$ cat src/rtl/muldiv_pkg.sv
// muldiv_pkg: shared types and constants for the RV32M multiply/divide unit.
// Divider datapath is compiled in only when MULDIV_DIV_EN is defined.
package muldiv_pkg;

  localparam int XLEN = 32;
  localparam int ITER = 32;
  localparam logic [XLEN-1:0] MIN_INT = {1'b1, {(XLEN-1){1'b0}}};

  typedef enum logic [2:0] {
    OP_MUL    = 3'b000,
    OP_MULH   = 3'b001,
    OP_MULHSU = 3'b010,
    OP_MULHU  = 3'b011,
    OP_DIV    = 3'b100,
    OP_DIVU   = 3'b101,
    OP_REM    = 3'b110,
    OP_REMU   = 3'b111
  } op_e;

  typedef enum logic [1:0] {
    S_IDLE,
    S_CALC,
    S_DONE
  } state_e;

endpackage

$ cat src/rtl/muldiv_sign_adj.sv
// muldiv_sign_adj: conditional two's-complement negate.
// With neg_i tied to the sign bit it yields the absolute value.
module muldiv_sign_adj
  import muldiv_pkg::*;
#(
  parameter int W = XLEN
) (
  input  logic [W-1:0] val_i,
  input  logic         neg_i,
  output logic [W-1:0] val_o
);

  assign val_o = neg_i ? (~val_i + W'(1)) : val_i;

endmodule

$ cat src/rtl/muldiv_unit.sv
// muldiv_unit: iterative RV32M multiply/divide, one bit per cycle.
// Define MULDIV_DIV_EN to build the restoring divider.
module muldiv_unit
  import muldiv_pkg::*;
(
  input  logic            clk,
  input  logic            rst,
  input  logic            start,
  input  logic [2:0]      funct3,
  input  logic [XLEN-1:0] rs1_data,
  input  logic [XLEN-1:0] rs2_data,
  input  logic [4:0]      rd_in,
  output logic            busy,
  output logic            done,
  output logic [XLEN-1:0] result,
  output logic [4:0]      rd_out,
  output logic            write_reg
);

  state_e state_q, state_d;
  op_e    op_q, op_d, op_in;

  logic [4:0]        cnt_q, cnt_d;
  logic [4:0]        rd_q, rd_d;
  logic              neg_q, neg_d;
  logic              nowr_q, nowr_d;
  logic              fast_q, fast_d;
  logic [XLEN-1:0]   opd_q, opd_d;
  logic [XLEN-1:0]   res_q, res_d;
  logic [2*XLEN-1:0] acc_q, acc_d;

  logic            is_div, a_sgn, b_sgn, a_neg, b_neg;
  logic [XLEN-1:0] a_mag, b_mag;
  logic            fast, fast_nowr;
  logic [XLEN-1:0] fast_res;

  assign op_in  = op_e'(funct3);
  assign is_div = funct3[2];
  assign a_sgn  = op_in inside {OP_MULH, OP_MULHSU, OP_DIV, OP_REM};
  assign b_sgn  = op_in inside {OP_MULH, OP_DIV, OP_REM};
  assign a_neg  = a_sgn & rs1_data[XLEN-1];
  assign b_neg  = b_sgn & rs2_data[XLEN-1];

  muldiv_sign_adj #(.W(XLEN)) u_abs_a (
    .val_i (rs1_data),
    .neg_i (a_neg),
    .val_o (a_mag)
  );

  muldiv_sign_adj #(.W(XLEN)) u_abs_b (
    .val_i (rs2_data),
    .neg_i (b_neg),
    .val_o (b_mag)
  );

  always_comb begin
    fast      = 1'b0;
    fast_nowr = 1'b0;
    fast_res  = '0;
`ifdef MULDIV_DIV_EN
    unique case (1'b1)
      is_div && (rs2_data == '0): begin
        fast     = 1'b1;
        fast_res = funct3[1] ? rs1_data : '1;
      end
      is_div && !funct3[0] && (rs1_data == MIN_INT)
        && (rs2_data == '1): begin
        fast     = 1'b1;
        fast_res = funct3[1] ? '0 : MIN_INT;
      end
      default: ;
    endcase
`else
    if (is_div) begin
      fast      = 1'b1;
      fast_nowr = 1'b1;
    end
`endif
  end

  // Shift-add step: acc = {partial hi, remaining multiplier bits}
  logic [XLEN:0]     mul_sum;
  logic [2*XLEN-1:0] mul_nxt, acc_nxt, prod_fix;
  logic [XLEN-1:0]   calc_res;

  assign mul_sum = {1'b0, acc_q[2*XLEN-1:XLEN]}
                 + (acc_q[0] ? {1'b0, opd_q} : '0);
  assign mul_nxt = {mul_sum, acc_q[XLEN-1:1]};

  muldiv_sign_adj #(.W(2*XLEN)) u_fix_p (
    .val_i (mul_nxt),
    .neg_i (neg_q),
    .val_o (prod_fix)
  );

`ifdef MULDIV_DIV_EN
  // Restoring step: acc = {remainder, dividend/quotient shift reg}
  logic [XLEN:0]     div_sh, div_sub;
  logic              div_ge;
  logic [2*XLEN-1:0] div_nxt;
  logic [XLEN-1:0]   div_sel, div_fix;

  assign div_sh  = {acc_q[2*XLEN-1:XLEN], acc_q[XLEN-1]};
  assign div_sub = div_sh - {1'b0, opd_q};
  assign div_ge  = ~div_sub[XLEN];
  assign div_nxt = {div_ge ? div_sub[XLEN-1:0] : div_sh[XLEN-1:0],
                    acc_q[XLEN-2:0], div_ge};
  assign div_sel = op_q[1] ? div_nxt[2*XLEN-1:XLEN]
                           : div_nxt[XLEN-1:0];

  muldiv_sign_adj #(.W(XLEN)) u_fix_d (
    .val_i (div_sel),
    .neg_i (neg_q),
    .val_o (div_fix)
  );

  assign acc_nxt = op_q[2] ? div_nxt : mul_nxt;
`else
  assign acc_nxt = mul_nxt;
`endif

  always_comb begin
    calc_res = (op_q == OP_MUL) ? prod_fix[XLEN-1:0]
                                : prod_fix[2*XLEN-1:XLEN];
`ifdef MULDIV_DIV_EN
    if (op_q[2]) calc_res = div_fix;
`endif
  end

  always_comb begin
    state_d = state_q;
    op_d    = op_q;
    cnt_d   = cnt_q;
    rd_d    = rd_q;
    neg_d   = neg_q;
    nowr_d  = nowr_q;
    fast_d  = fast_q;
    opd_d   = opd_q;
    acc_d   = acc_q;
    res_d   = res_q;
    unique case (state_q)
      S_CALC: begin
        acc_d = acc_nxt;
        cnt_d = cnt_q + 5'd1;
        if (cnt_q == 5'(ITER-1)) begin
          state_d = S_DONE;
          cnt_d   = '0;
          res_d   = fast_q ? opd_q : calc_res;
        end
      end
      default: begin
        state_d = S_IDLE;
        if (start) begin
          state_d = S_CALC;
          op_d    = op_in;
          rd_d    = rd_in;
          nowr_d  = fast_nowr;
          fast_d  = fast;
          neg_d   = (is_div && funct3[1]) ? a_neg : (a_neg ^ b_neg);
          opd_d   = is_div ? b_mag : a_mag;
          acc_d   = {{XLEN{1'b0}}, is_div ? a_mag : b_mag};
          cnt_d   = '0;
          // Early-out ops ride the final CALC cycle with a preset result
          if (fast) begin
            cnt_d = 5'(ITER-1);
            opd_d = fast_res;
          end
        end
      end
    endcase
  end

  always_ff @(posedge clk or negedge rst) begin
    if (!rst) begin
      state_q <= S_IDLE;
      op_q    <= OP_MUL;
      cnt_q   <= '0;
      rd_q    <= '0;
      neg_q   <= 1'b0;
      nowr_q  <= 1'b0;
      fast_q  <= 1'b0;
      opd_q   <= '0;
      acc_q   <= '0;
      res_q   <= '0;
    end else begin
      state_q <= state_d;
      op_q    <= op_d;
      cnt_q   <= cnt_d;
      rd_q    <= rd_d;
      neg_q   <= neg_d;
      nowr_q  <= nowr_d;
      fast_q  <= fast_d;
      opd_q   <= opd_d;
      acc_q   <= acc_d;
      res_q   <= res_d;
    end
  end

  assign busy      = (state_q != S_IDLE);
  assign done      = (state_q == S_DONE);
  assign result    = res_q;
  assign rd_out    = rd_q;
  assign write_reg = done & (|rd_q) & ~nowr_q;

endmodule
$ cat config.mk
export PLATFORM = ihp-sg13g2
export DESIGN_NAME = muldiv_unit
export DESIGN_NICKNAME = d
export VERILOG_FILES = /design/src/rtl/muldiv_pkg.sv /design/src/rtl/muldiv_sign_adj.sv /design/src/rtl/muldiv_unit.sv
export SDC_FILE = /design/constraint.sdc
export NUM_CORES = 1
export LEC_CHECK = 0
export BUFFER_PORTS_ARGS = -buffer_cell sg13g2_buf_2
export CORE_MARGIN = 18
export CORE_UTILIZATION = 30
export CTS_CLUSTER_SIZE = 4
export DETAILED_ROUTE_END_ITERATION = 12
export GPL_TIMING_DRIVEN = 1
export SYNTH_ARGS = -nofsm -noshare
export SYNTH_HDL_FRONTEND = slang
export SYNTH_SLANG_ARGS = --single-unit
$ cat constraint.sdc
create_clock -name clk -period 3.1 [get_ports clk]
set_clock_uncertainty 0.05 [all_clocks]
set_input_delay 0.465 -clock clk [delete_from_list [all_inputs] [get_ports clk]]
set_output_delay 0.465 -clock clk [all_outputs]
set_load 0.05 [all_outputs]
# Word-level counts from Yosys, hierarchy flattened
# Cells that the tools add are included.
# op_classes
addsub	5
eq_ne	8
mux	20
bitwise_logic	10
reduce_logical	9
# op_table
operator	n
2-to-1 mux 32 bit	8
2-to-1 mux 64 bit	3
adder 32 x 1 -> 32 bit (second input constant)	2
adder 64 x 1 -> 64 bit (second input constant)	1
inverter 32 bit	2
inverter 64 bit	1
adder 32 x 32 -> 33 bit	1
2-to-1 mux 5 bit	4
equality test 3 bit (second input constant)	2
adder 5 x 1 -> 5 bit (second input constant)	1
equality test 5 bit (second input constant)	1
OR reduction 5 bit	1
AND 1 bit	4
2-to-1 mux 2 bit	2
AND reduction 2 bit	2
nonzero test 2 bit	2
nonzero test 4 bit	1
equality test 3 x 1 -> 1 bit (second input constant)	1
equality test 3 x 2 -> 1 bit (second input constant)	1
logical NOT 3 bit	1
2-to-1 mux 1 bit	3
nonzero test 3 bit	1
equality test 2 x 1 -> 1 bit (second input constant)	1
equality test 2 bit (second input constant)	1
4 further kinds	5
# word_totals
regBits	145
in_bits	75
output_inout_bits	40
elab_cells	61

# Longest topological paths before layout
# Gate-level depths: netlist (run 1).
# depth
depth_word	7
mapped_depth	24
ltp_nobuf	17

# Modules after synthesis
# Synthesis (run 1) repeated with hierarchy kept, for this count alone.
# hier_totals
hier_cells	1787
area_unflattened_um2	22717.5
# modules_own_cells
mod	n_inst	cells_each	area_each_um2	seq_area_each_um2
muldiv_unit	1	1387	18306.7	7054.4
muldiv_sign_adj at u_fix_p	1	206	2233.5	0.0
muldiv_sign_adj at u_abs_a ...	2	97	1088.6	0.0

# Worst setup path before layout (run 1)
# Ideal clock, no wire load.
# synth_path
path_kind	in2reg
startpoint	input rs1_data[0]
endpoint	register acc_q[30]
setup_ns	0.123
arrival_time_ns	2.959
t_required_ns	2.927
setup_slack_ns	-0.032
cell_stages	21
path_buffers	5
cell_sequence	buf_4 nor4_1 and4_1 buf_2 and4_1 buf_2 and4_1 buf_2 nand3b_1 nor4_1 nand3_1 nor3_1 nand2b_1 or2_1 buf_1 nor3_1 nand2b_1 o21ai_1 xor2_1 a21o_1 o21ai_1
# synth_between
elab_chain_len	6
# synth_rtl
item	line_no	rtl
from (decl)	muldiv_unit.sv:10	input logic [XLEN-1:0] rs1_data,
inverter 32 bit	muldiv_sign_adj.sv:13	assign val_o = neg_i ? (~val_i + W'(1)) : val_i;
adder 32 x 1 -> 32 bit	muldiv_sign_adj.sv:13	
2-to-1 mux 32 bit	muldiv_sign_adj.sv:13	
2-to-1 mux 32 bit	muldiv_unit.sv:161	acc_d = {{XLEN{1'b0}}, is_div ? a_mag : b_mag};
2-to-1 mux 64 bit	muldiv_unit.sv:153	if (start) begin
2-to-1 mux 64 bit	muldiv_unit.sv:141	unique case (state_q)
to (signal assigned)	muldiv_unit.sv:183	acc_q <= '0;
to (signal assigned)	muldiv_unit.sv:194	acc_q <= acc_d;
to (decl)	muldiv_unit.sv:30	logic [2*XLEN-1:0] acc_q, acc_d;
# Every way passes these cells. The select of a mux whose other input is x is not followed.
# A chain may end at the register's enable or synchronous reset.

# Final worst setup path (run 1)
# layout_path
startpoint	register acc_q[0]
endpoint	register res_q[31], in the netlist result[31]
# layout_between
elab_chain_len	7
# layout_rtl
item	line_no	rtl
2-to-1 mux 32 bit (*)	muldiv_unit.sv:87	+ (acc_q[0] ? {1'b0, opd_q} : '0);
adder 32 x 32 -> 33 bit (*)	muldiv_unit.sv:87	
inverter 64 bit	muldiv_sign_adj.sv:13	
adder 64 x 1 -> 64 bit	muldiv_sign_adj.sv:13	
2-to-1 mux 64 bit (*)	muldiv_sign_adj.sv:13	
2-to-1 mux 32 bit (*)	muldiv_unit.sv:123	calc_res = (op_q == OP_MUL) ? prod_fix[XLEN-1:0]
2-to-1 mux 32 bit (*)	muldiv_unit.sv:148	res_d = fast_q ? opd_q : calc_res;
to (signal assigned)	muldiv_unit.sv:195	res_q <= res_d;
to (decl)	muldiv_unit.sv:29	logic [XLEN-1:0] res_q, res_d;
# Mark *: on every way between the ends. The rest lies on a longest branch, timed or not.

==> impl_metrics.env, run 1 <==
export IMPL_required_ns=3.29
export IMPL_portBuffers=114
export IMPL_finalInstanceArea_um2=26290
export IMPL_avgSynthCellArea_um2=12.53
export IMPL_die_y_um=310.7
export IMPL_die_w_um=310.7
export IMPL_drv_fanout=1
export IMPL_firstDrtPassIters=5
export IMPL_powerDensity_nw_per_um2=451.5
export IMPL_critPathKind="reg2reg"
export IMPL_p_sw_share_pct=38.11
export IMPL_rsz0062_at_grt="yes"
export IMPL_grtUsageTotal_pct=7.264
export IMPL_min_path_type="reg2reg"
export IMPL_cts_buffers=49
export IMPL_cts_max_level=5
export IMPL_cts_root_buf="buf_8"
export IMPL_busiest_layer="Metal2"
export IMPL_startpoint_type="register"
export IMPL_gp_congestion=0.5112
export IMPL_holdWs_ns=0.2278
export IMPL_synth_seq_cells=144
export IMPL_ir_drop_mv=9.070
export IMPL_cts_clk_slew_worst_paths_ns=0.03
export IMPL_diodes=0
export IMPL_rr_worst_depth=21
export IMPL_die_area_um2=96540
export IMPL_max_freq_mhz=320.6
export IMPL_seqPwrFrac_pct=36.0
export IMPL_wl_um=54360
export IMPL_ant_nets=0
export IMPL_p_leak_nw=3142
export IMPL_holdBufCountCts=0
export IMPL_switchingPower_mw=4.525
export IMPL_grt_use_metal3_pct=12.74
export IMPL_synth_top_area_cell="dfrbpq_1"
export IMPL_layout_common_cells="319 x buf_1, 266 x o21ai_1, 238 x nand2_1"
export IMPL_grt_pass1_wl_um=84480
export IMPL_grt_overflow_total=0
export IMPL_ios=115
export IMPL_crit_start="acc_q[0]"
export IMPL_status="complete, but fails checks"
export IMPL_drive_gt1_share_pct=10.92
export IMPL_grt_max_degree=17
export IMPL_violations="fanout limit, setup timing"
export IMPL_hpwl_um=44640
export IMPL_wl_per_cell_um=25.70
export IMPL_fillers=4930
export IMPL_ys_seq_area_share_pct=31.16
export IMPL_synth_area_top_cells="dfrbpq_1 31%, o21ai_1 11%, nand2_1 7.7%"
export IMPL_tightest_slew_ns=0.6992
export IMPL_cts_buffer_depth=3
export IMPL_cp_end_kind="register"
export IMPL_cp_max_fo=6
export IMPL_metal2_usage_pct=16.54
export IMPL_layout_commonest_cell="buf_1"
export IMPL_synth_cells=1807
export IMPL_crit_arrival_ns=3.31
export IMPL_syn_cell_area_um2=22640
export IMPL_slew_violations=0
export IMPL_r2r_end="result[31]"
export IMPL_grt_util_metal4_pct=0.1315
export IMPL_dp_cells=2031
export IMPL_comb_power_share_pct=45.1
export IMPL_pre_cts_ws_ns=-0.1824
export IMPL_max_cap_violations=0
export IMPL_grt_pass1_vias=12922
export IMPL_vias=12969
export IMPL_p_int_mw=7.344
export IMPL_worstSkewPairLatency_ns=0.38
export IMPL_synthesis_nets=1882
export IMPL_final_nets=2176
export IMPL_post_route_min_period_ns=3.119
export IMPL_fin_ws_ns=-0.01869
export IMPL_vias_per_cell=6.132
export IMPL_yosys_warnings=1
export IMPL_r2r_slack_ns=-0.02
export IMPL_hold_viol_final=0
export IMPL_place_area_um2=24400
export IMPL_tap_cells=0
export IMPL_post_route_period_util_pct=100.6
export IMPL_p_clk_share_pct=18.9
export IMPL_setup_violations=3
export IMPL_stdcell_count=2115
export IMPL_clock_sinks=144
export IMPL_reg2reg_from="acc_q[0]"
export IMPL_core_area_um2=74590
export IMPL_cts_tree="done"
export IMPL_drcViolationCount=0
export IMPL_placementRows=72
export IMPL_first_iter_violations=741
export IMPL_ys_types=34
export IMPL_start_util_pct=30.35
export IMPL_syn2layout_area_growth_pct=16.14
export IMPL_setup_tns_ns=-0.04386
export IMPL_antenna_found_initial=0
export IMPL_cp_endpoint="result[31]"
export IMPL_slew_headroom_pct=72.11
export IMPL_synth_top_cell_area_share_pct=31.16
## per-layer routing
metal / routed length [um] / vias to the layer above
Metal1: - / 6720
Metal2: 25910 / 5887
Metal3: 26490 / 355
Metal4: 1923 / 7
Metal5: 33 / -
## synthesized netlist by cell type
cell type	n
a22oi_1	34
nand2b_1	22
inv_1	74
inv_2	1
nand4_1	15
a21o_1	26
dfrbpq_1	144
nand3b_1	4
o21ai_1	266
nor2_1	130
a221oi_1	10
buf_8	2
and2_1	39
buf_2	16
a21oi_1	140
mux2_1	21
and3_1	19
nor2_2	1
xor2_1	66
or2_1	22
nor2b_2	1
or4_1	4
and4_1	10
nor4_2	4
nand2_1	240
nor3_2	4
nor3_1	35
nor2b_1	41
buf_1	193
nor4_1	17
buf_4	12
or3_1	5
nand3_1	76
xnor2_1	113
## power by group through the flow
stage	combinational [mW]	clock, mW	sequential (mW)
3_5_place_dp	5.23	0	4.29
4_1_cts	5.30	2.26	4.27
3_3_place_gp	5.12	0	4.27
2_1_floorplan	3.66	0	4.21
6_report	5.35	2.24	4.28
5_1_grt	5.94	2.35	4.37
## flip-flops by register name (all words and copies together), names as in the netlist
register,count
cnt_q,5
result,32
neg_q,1
op_q,3
opd_q,32
rd_out,5
acc_q,64
state_q,2
## timing repair
action,in CTS,in global routing
setup endpoints to repair,6,16
pin swaps,18,26
setup buffers,11,10
gates resized for setup,10,25
## logic make-up after synthesis
group                     after synthesis  synth area share (%)
xor gates and xnor gates              179                 11.48
DFF                                   144                 31.16
muxes                                  21                 1.683
AOI/OAI and AO/OA                     476                 20.00
buffers and inverters                 298                 9.617
and+or+nand+nor                       689                 26.06
## worst min path at each step
stage / startpoint / to / cells past startpoint
final: result[11] / result[11] / 2
after global routing: rd_in[2] / rd_out[2] / 2
after CTS: rd_in[2] / rd_out[2] / 2
after detailed placement: result[18] / result[18] / 2
after global placement: result[7] / result[7] / 2
after floorplan: op_q[0] / op_q[0] / 2
## worst max-delay path: stages, from the launching register on
cell and delay (ns):
dfrbpq_2 0.23, buf_2 0.13, o21ai_1 0.06, a221oi_1 0.27, nor2b_1 0.14, a21o_1 0.15
buf_2 0.08, a21o_1 0.13, a221oi_1 0.13, buf_2 0.13, o21ai_1 0.12, o21ai_1 0.12
and4_2 0.24, o21ai_1 0.09, buf_2 0.10, o21ai_1 0.12, buf_1 0.12, nand3b_1 0.08
nand3_1 0.13, o21ai_1 0.13, nand4_1 0.17, o21ai_1 0.06
## per-stage QoR
step	util [%]	power [mW]
floorplan	-	7.868
global placement	32.72	9.386
detailed placement	32.72	9.520
CTS	35.04	11.82
global route	35.25	12.66
finish	35.25	11.87
## layout make-up
class	instances	area, um^2	area share, %
clock buffers	49	1504	5.720
repair buffers	466	3709	14.10
flip-flops and latches	144	7058	26.84
multi-input cells	1365	13520	51.43
inverters	75	413.7	1.573
clock inverters	16	87.09	0.3312
Power figures use the tool's default switching activity.
==> run 2, diff against run 1 <==
--- a/config.mk
+++ b/config.mk
@@ -6,7 +6,6 @@
 export NUM_CORES = 1
 export LEC_CHECK = 0
 export BUFFER_PORTS_ARGS = -buffer_cell sg13g2_buf_2
-export CORE_MARGIN = 18
 export CORE_UTILIZATION = 30
 export CTS_CLUSTER_SIZE = 4
 export DETAILED_ROUTE_END_ITERATION = 12
==> run 2 against run 1 <==
Largest power group unchanged. Critical endpoint is now result[29]. Non-clock buffer count unchanged. Via count decreased by 0.62%. Final cell count unchanged. Combinational power about the same. First-iteration DRC count increased by 0.67%. The flow still finishes with violations (fanout limit, setup timing). Worst setup slack got worse by 0.045 ns.
==> impl_metrics.env, run 2 (synthesis results as in run 1) <==
export IMPL_antenna_found_initial=0
export IMPL_critPathKind="reg2reg"
export IMPL_vias=12888
export IMPL_drv_fanout=1
export IMPL_fin_ws_ns=-0.06367
export IMPL_wl_metal2_um=25810
export IMPL_comb_power_share_pct=45.1
export IMPL_holdBufCountCts=0
export IMPL_switchingPower_mw=4.526
export IMPL_worstSkewPairLatency_ns=0.38
export IMPL_cpMostUsedCell="o21ai_1"
export IMPL_required_ns=3.29
export IMPL_tightest_slew_ns=0.6140
export IMPL_top_layer="Metal5"
export IMPL_die_w_um=309.7
export IMPL_max_cap_violations=0
export IMPL_postLayoutCoreUtil_pct=35.27
export IMPL_p_int_mw=7.350
export IMPL_wl_metal4_um=1809
export IMPL_grt_pass1_wl_um=83930
export IMPL_fillers=4976
export IMPL_hold_viol_final=0
export IMPL_first_iter_violations=746
export IMPL_cts_clk_slew_worst_paths_ns=0.03
export IMPL_cts_root_buf="buf_8"
export IMPL_top_register="acc_q"
export IMPL_status="complete, but fails checks"
export IMPL_clock_sinks=144
export IMPL_final_nets=2176
export IMPL_cts_buffer_depth=3
export IMPL_core_area_um2=74590
export IMPL_cp_end_kind="register"
export IMPL_min_path_type="in2reg"
export IMPL_cts_buffers=49
export IMPL_critPathSlowestCell="a221oi_1"
export IMPL_firstDrtPassIters=4
export IMPL_crit_start="acc_q[0]"
export IMPL_hp_start="rd_in[2]"
export IMPL_grt_overflow_total=0
export IMPL_p_clk_share_pct=18.9
export IMPL_setup_tns_ns=-0.1587
export IMPL_start_util_pct=30.35
export IMPL_rsz0062_at_grt="yes"
export IMPL_portBuffers=114
export IMPL_holdWs_ns=0.2253
export IMPL_post_route_period_util_pct=102.1
export IMPL_violations="fanout limit, setup timing"
export IMPL_gp_congestion=0.5070
export IMPL_cts_max_level=5
export IMPL_startpoint_type="register"
export IMPL_largest_reg_flops=64
export IMPL_syn2layout_area_growth_pct=16.20
export IMPL_slew_violations=0
export IMPL_fin_total_pwr_mw=11.88
export IMPL_dr_wl_metal3_um=26560
export IMPL_vias_per_cell=6.094
export IMPL_diodes=0
export IMPL_die_area_um2=95920
export IMPL_post_route_min_period_ns=3.164
export IMPL_cp_cell_sequence="buf_8 -> and4_1 -> a221oi_1 -> o21ai_1 -> a21o_1 -> buf_2 -> a21o_1 -> a221oi_1 -> buf_2 -> o21ai_1 -> o21ai_1 -> and4_2 -> o21ai_1 -> buf_1 -> o21ai_1 -> nand4_1 -> buf_2 -> and2_2 -> xnor2_1 -> mux2_1 -> o21ai_1"
export IMPL_crit_arrival_ns=3.36
export IMPL_p_leak_nw=3129
export IMPL_seqPwrFrac_pct=36.0
export IMPL_powerDensity_nw_per_um2=451.5
export IMPL_ant_nets=0
export IMPL_drcViolationCount=0
export IMPL_tap_cells=0
export IMPL_setup_violations=4
export IMPL_die_y_um=309.7
export IMPL_slew_headroom_pct=75.51
export IMPL_drive_gt1_share_pct=11.06
export IMPL_ios=115
export IMPL_wl_um=54200
export IMPL_max_stage_delay_ns=0.28
export IMPL_grt_pass1_vias=12813
export IMPL_grtUsageTotal_pct=7.238
export IMPL_layout_common_cells="321 x buf_1, 266 x o21ai_1, 236 x nand2_1"
export IMPL_reg2reg_from="acc_q[0]"
export IMPL_wl_per_cell_um=25.63
export IMPL_layout_commonest_cell="buf_1"
export IMPL_ir_drop_mv=5.383
export IMPL_max_freq_mhz=316.1
export IMPL_cts_tree="done"
export IMPL_placementRows=72
export IMPL_cp_max_fo=5
export IMPL_grt_max_degree=17
export IMPL_p_sw_share_pct=38.10
export IMPL_hpwl_um=44320
[run 2: cell count changes in the layout (fill, tap and decap cells not counted), moves of 2 or more]
cell and delta:
a21oi_1 +2, a21oi_2 -2, nor3_2 +2, nand2_2 +2, nand2_1 -2, dfrbpq_2 +4
buf_2 -3, dfrbpq_1 -4, buf_1 +2, nor3_1 -2
[run 2: final timing paths]
path	endpoint	slack, ns	cells past startpoint
min in group asynchronous	acc_q[57]	0.35	1
max reg2reg	result[29]	-0.06	21
min	rd_out[2]	0.23	2
max	result[29]	-0.06	21
max in group asynchronous	rd_out[4]	1.83	4
min reg2reg	result[3]	0.23	2
[run 2: power by group through the flow]
stage / Sequential [mW] / Clock [mW] / Combinational, mW
2_1_floorplan: 4.21 / 0 / 3.66
3_3_place_gp: 4.25 / 0 / 5.13
3_5_place_dp: 4.28 / 0 / 5.23
4_1_cts: 4.26 / 2.26 / 5.28
5_1_grt: 4.37 / 2.36 / 5.93
6_report: 4.27 / 2.25 / 5.36
[run 2: critical path, delay by kind of cell, from the launching register on]
family | cells | cell delay [ns]
compound gates | 10 | 1.46
simple gates | 4 | 0.56
buf+inv | 5 | 0.52
flops | 1 | 0.22
mux | 1 | 0.14
xor+xnor | 1 | 0.09
[run 2: routing by layer]
layer   GRT usage (%)  up-vias
Metal3          12.80      320
Metal4        0.04393        2
Metal1              -     6715
Metal5              0        -
Metal2          16.40     5851
[run 2: what timing repair did]
action	in CTS	in global routing
pin swaps	14	41
endpoints found under the setup margin	5	14
setup buffers	7	16
resized for setup	8	40
[run 2: cell type report]
cell class | count | area, um^2 | share of cell area, %
multi-input combinational | 1365 | 13520 | 51.40
inverter | 75 | 410.1 | 1.559
timing repair buffer | 466 | 3720 | 14.14
clock buffer | 49 | 1504 | 5.717
clock inverter | 16 | 87.09 | 0.3310
sequential | 144 | 7065 | 26.86
[run 2: metrics by stage]
stage	worst slack (ns)	instances	cell area, um^2
floorplan	0.02312	1807	22650
global placement	0.003529	2031	24380
detailed placement	-0.1010	2031	24380
CTS	0.005871	2103	26050
global route	-0.2577	2115	26310
finish	-0.06367	2115	26310
==> run 3, diff against run 2 <==
--- a/config.mk
+++ b/config.mk
@@ -6,6 +6,7 @@
 export NUM_CORES = 1
 export LEC_CHECK = 0
 export BUFFER_PORTS_ARGS = -buffer_cell sg13g2_buf_2
+export CORE_ASPECT_RATIO = 0.6
 export CORE_UTILIZATION = 30
 export CTS_CLUSTER_SIZE = 4
 export DETAILED_ROUTE_END_ITERATION = 12
==> run 3 against run 2 <==
The flow still finishes with violations (fanout limit, setup timing). Worst setup slack better by 0.014 ns. Power up 12%. First-iteration DRC count shrank 5.2%. Utilization up 1.8 points. Fmax is 0.43% higher. Final cell count grew 1.4%. Wire length rose by 17%. Critical path type unchanged. Largest power group unchanged. Highest routed layer unchanged.
==> impl_metrics.env, run 3 (synthesis results as in run 1) <==
export IMPL_wl_um=63350
export IMPL_crit_family="compound AO/OA/AOI/OAI gates"
export IMPL_startpoint_type="register"
export IMPL_violations="fanout limit, setup timing"
export IMPL_grt_overflow_total=0
export IMPL_dp_cells=2058
export IMPL_holdBufCountCts=0
export IMPL_slew_headroom_pct=77.50
export IMPL_hpwl_um=52170
export IMPL_hp_start="result[20]"
export IMPL_fillers=4769
export IMPL_die_area_um2=96550
export IMPL_drive_gt1_share_pct=10.77
export IMPL_cp_max_fo=5
export IMPL_die_w_um=389.7
export IMPL_status="complete, but fails checks"
export IMPL_wl_per_cell_um=29.53
export IMPL_diodes=0
export IMPL_critPathKind="reg2reg"
export IMPL_setup_violations=3
export IMPL_powerDensity_nw_per_um2=486.2
export IMPL_top_register="acc_q"
export IMPL_cts_tree="done"
export IMPL_cpMostUsedCell="a21o_1"
export IMPL_crit_start="opd_q[14]"
export IMPL_clock_sinks=144
export IMPL_required_ns=3.22
export IMPL_worstSkewPairLatency_ns=0.30
export IMPL_cts_buffers=49
export IMPL_setup_tns_ns=-0.1255
export IMPL_syn2layout_area_growth_pct=20.56
export IMPL_reg2reg_from="opd_q[14]"
export IMPL_postLayoutCoreUtil_pct=37.06
export IMPL_portBuffers=114
export IMPL_largest_reg_flops=64
export IMPL_grt_pass1_wl_um=92820
export IMPL_grtUsageTotal_pct=8.340
export IMPL_cts_max_level=5
export IMPL_tap_cells=0
export IMPL_tightest_slew_ns=0.5641
export IMPL_grt_pass1_vias=13400
export IMPL_first_iter_violations=707
export IMPL_critPathSlowestCell="dfrbpq_1"
export IMPL_start_util_pct=30.74
export IMPL_min_path_type="reg2reg"
export IMPL_hold_viol_final=0
export IMPL_post_route_min_period_ns=3.150
export IMPL_final_nets=2206
export IMPL_grt_max_degree=17
export IMPL_layout_commonest_cell="buf_1"
export IMPL_drcViolationCount=0
export IMPL_max_freq_mhz=317.5
export IMPL_stdcell_count=2145
export IMPL_slew_violations=0
export IMPL_core_area_um2=73650
export IMPL_ios=115
export IMPL_cp_end_kind="register"
export IMPL_drv_fanout=1
export IMPL_ant_nets=0
export IMPL_path_buf_inv=3
export IMPL_cts_root_buf="buf_16"
export IMPL_p_leak_nw=3050
export IMPL_max_cap_violations=0
export IMPL_vias=13352
export IMPL_firstDrtPassIters=5
export IMPL_crit_arrival_ns=3.27
export IMPL_max_stage_delay_ns=0.30
export IMPL_vias_per_cell=6.225
export IMPL_placementRows=55
export IMPL_antenna_found_initial=0
export IMPL_gp_congestion=0.5395
export IMPL_post_route_period_util_pct=101.6
export IMPL_cts_clk_slew_worst_paths_ns=0.02
export IMPL_fin_ws_ns=-0.04999
export IMPL_cp_cell_sequence="buf_2 -> nand2b_1 -> a221oi_1 -> a22oi_1 -> nor4_1 -> a21o_1 -> a21o_1 -> buf_1 -> a21o_1 -> a22oi_1 -> xnor2_1 -> nand4_1 -> o21ai_1 -> nand4_1 -> buf_2 -> and2_1 -> xnor2_1 -> mux2_1 -> o21ai_1"
export IMPL_rsz0062_at_grt="yes"
export IMPL_ir_drop_mv=7.670
export IMPL_layout_common_cells="347 x buf_1, 266 x o21ai_1, 238 x nand2_1"
export IMPL_die_y_um=247.8
export IMPL_cts_buffer_depth=3
## run 3: changes by cell type in the layout (fill, tap and decap cells not counted), moves of 3 or more
| cell | change |
|---|---|
| buf_8 | -35 |
| nor2_2 | -3 |
| buf_2 | +3 |
| nor2_1 | +3 |
| buf_1 | +26 |
| buf_16 | +35 |
## run 3: timing repair
| item | 4_1_cts | 5_1_grt |
|---|---|---|
| pin swaps | 12 | 43 |
| setup buffers | 5 | 20 |
| setup endpoints to repair | 5 | 19 |
| resized for setup | 2 | 24 |
## run 3: layout make-up
type	instances	area (um^2)	share of cell area (%)
Inverter	75	410.1	1.502
Sequential cell	144	7063	25.88
Multi-Input combinational cell	1365	13520	49.52
Timing Repair Buffer	496	3993	14.63
Clock buffer	49	2223	8.143
Clock inverter	16	87.09	0.3191
## run 3: power breakdown
group | switching (mW) | internal [mW]
clock network | 0.880 | 2.30
logic | 3.61 | 2.15
registers | 0.602 | 3.72
## run 3: worst min-delay path, cell delays in order, from the launching register on
cell      delay (ns)
dfrbpq_1        0.17
nand2_1         0.04
o21ai_1         0.04
## run 3: final timing paths
| check | endpoint | slack (ns) | depth (start not counted) |
|---|---|---|---|
| min | result[20] | 0.23 | 2 |
| min reg2reg | result[20] | 0.23 | 2 |
| max reg2reg | result[29] | -0.05 | 19 |
| min in group asynchronous | result[7] | 0.41 | 1 |
| max in group asynchronous | result[27] | 1.77 | 4 |
| max | result[29] | -0.05 | 19 |
## run 3: metrics by stage
stage	instance area [um^2]	hold WS [ns]	power, mW	setup slack (ns)
after floorplan	22650	0.2133	7.868	0.02312
after global placement	24700	0.2241	9.715	-0.05692
after detailed placement	24700	0.2249	9.835	-0.1908
after CTS	27060	0.2312	13.06	0.006782
after global routing	27290	0.2438	13.92	-0.2224
final	27290	0.2282	13.27	-0.04999
## run 3: routing by layer
metal | track usage, % | vias up | routed length, um
Metal1 | - | 6774 | -
Metal2 | 14.80 | 6130 | 24280
Metal3 | 17.95 | 429 | 36860
Metal4 | 0.07494 | 19 | 2020
Metal5 | 0 | - | 188
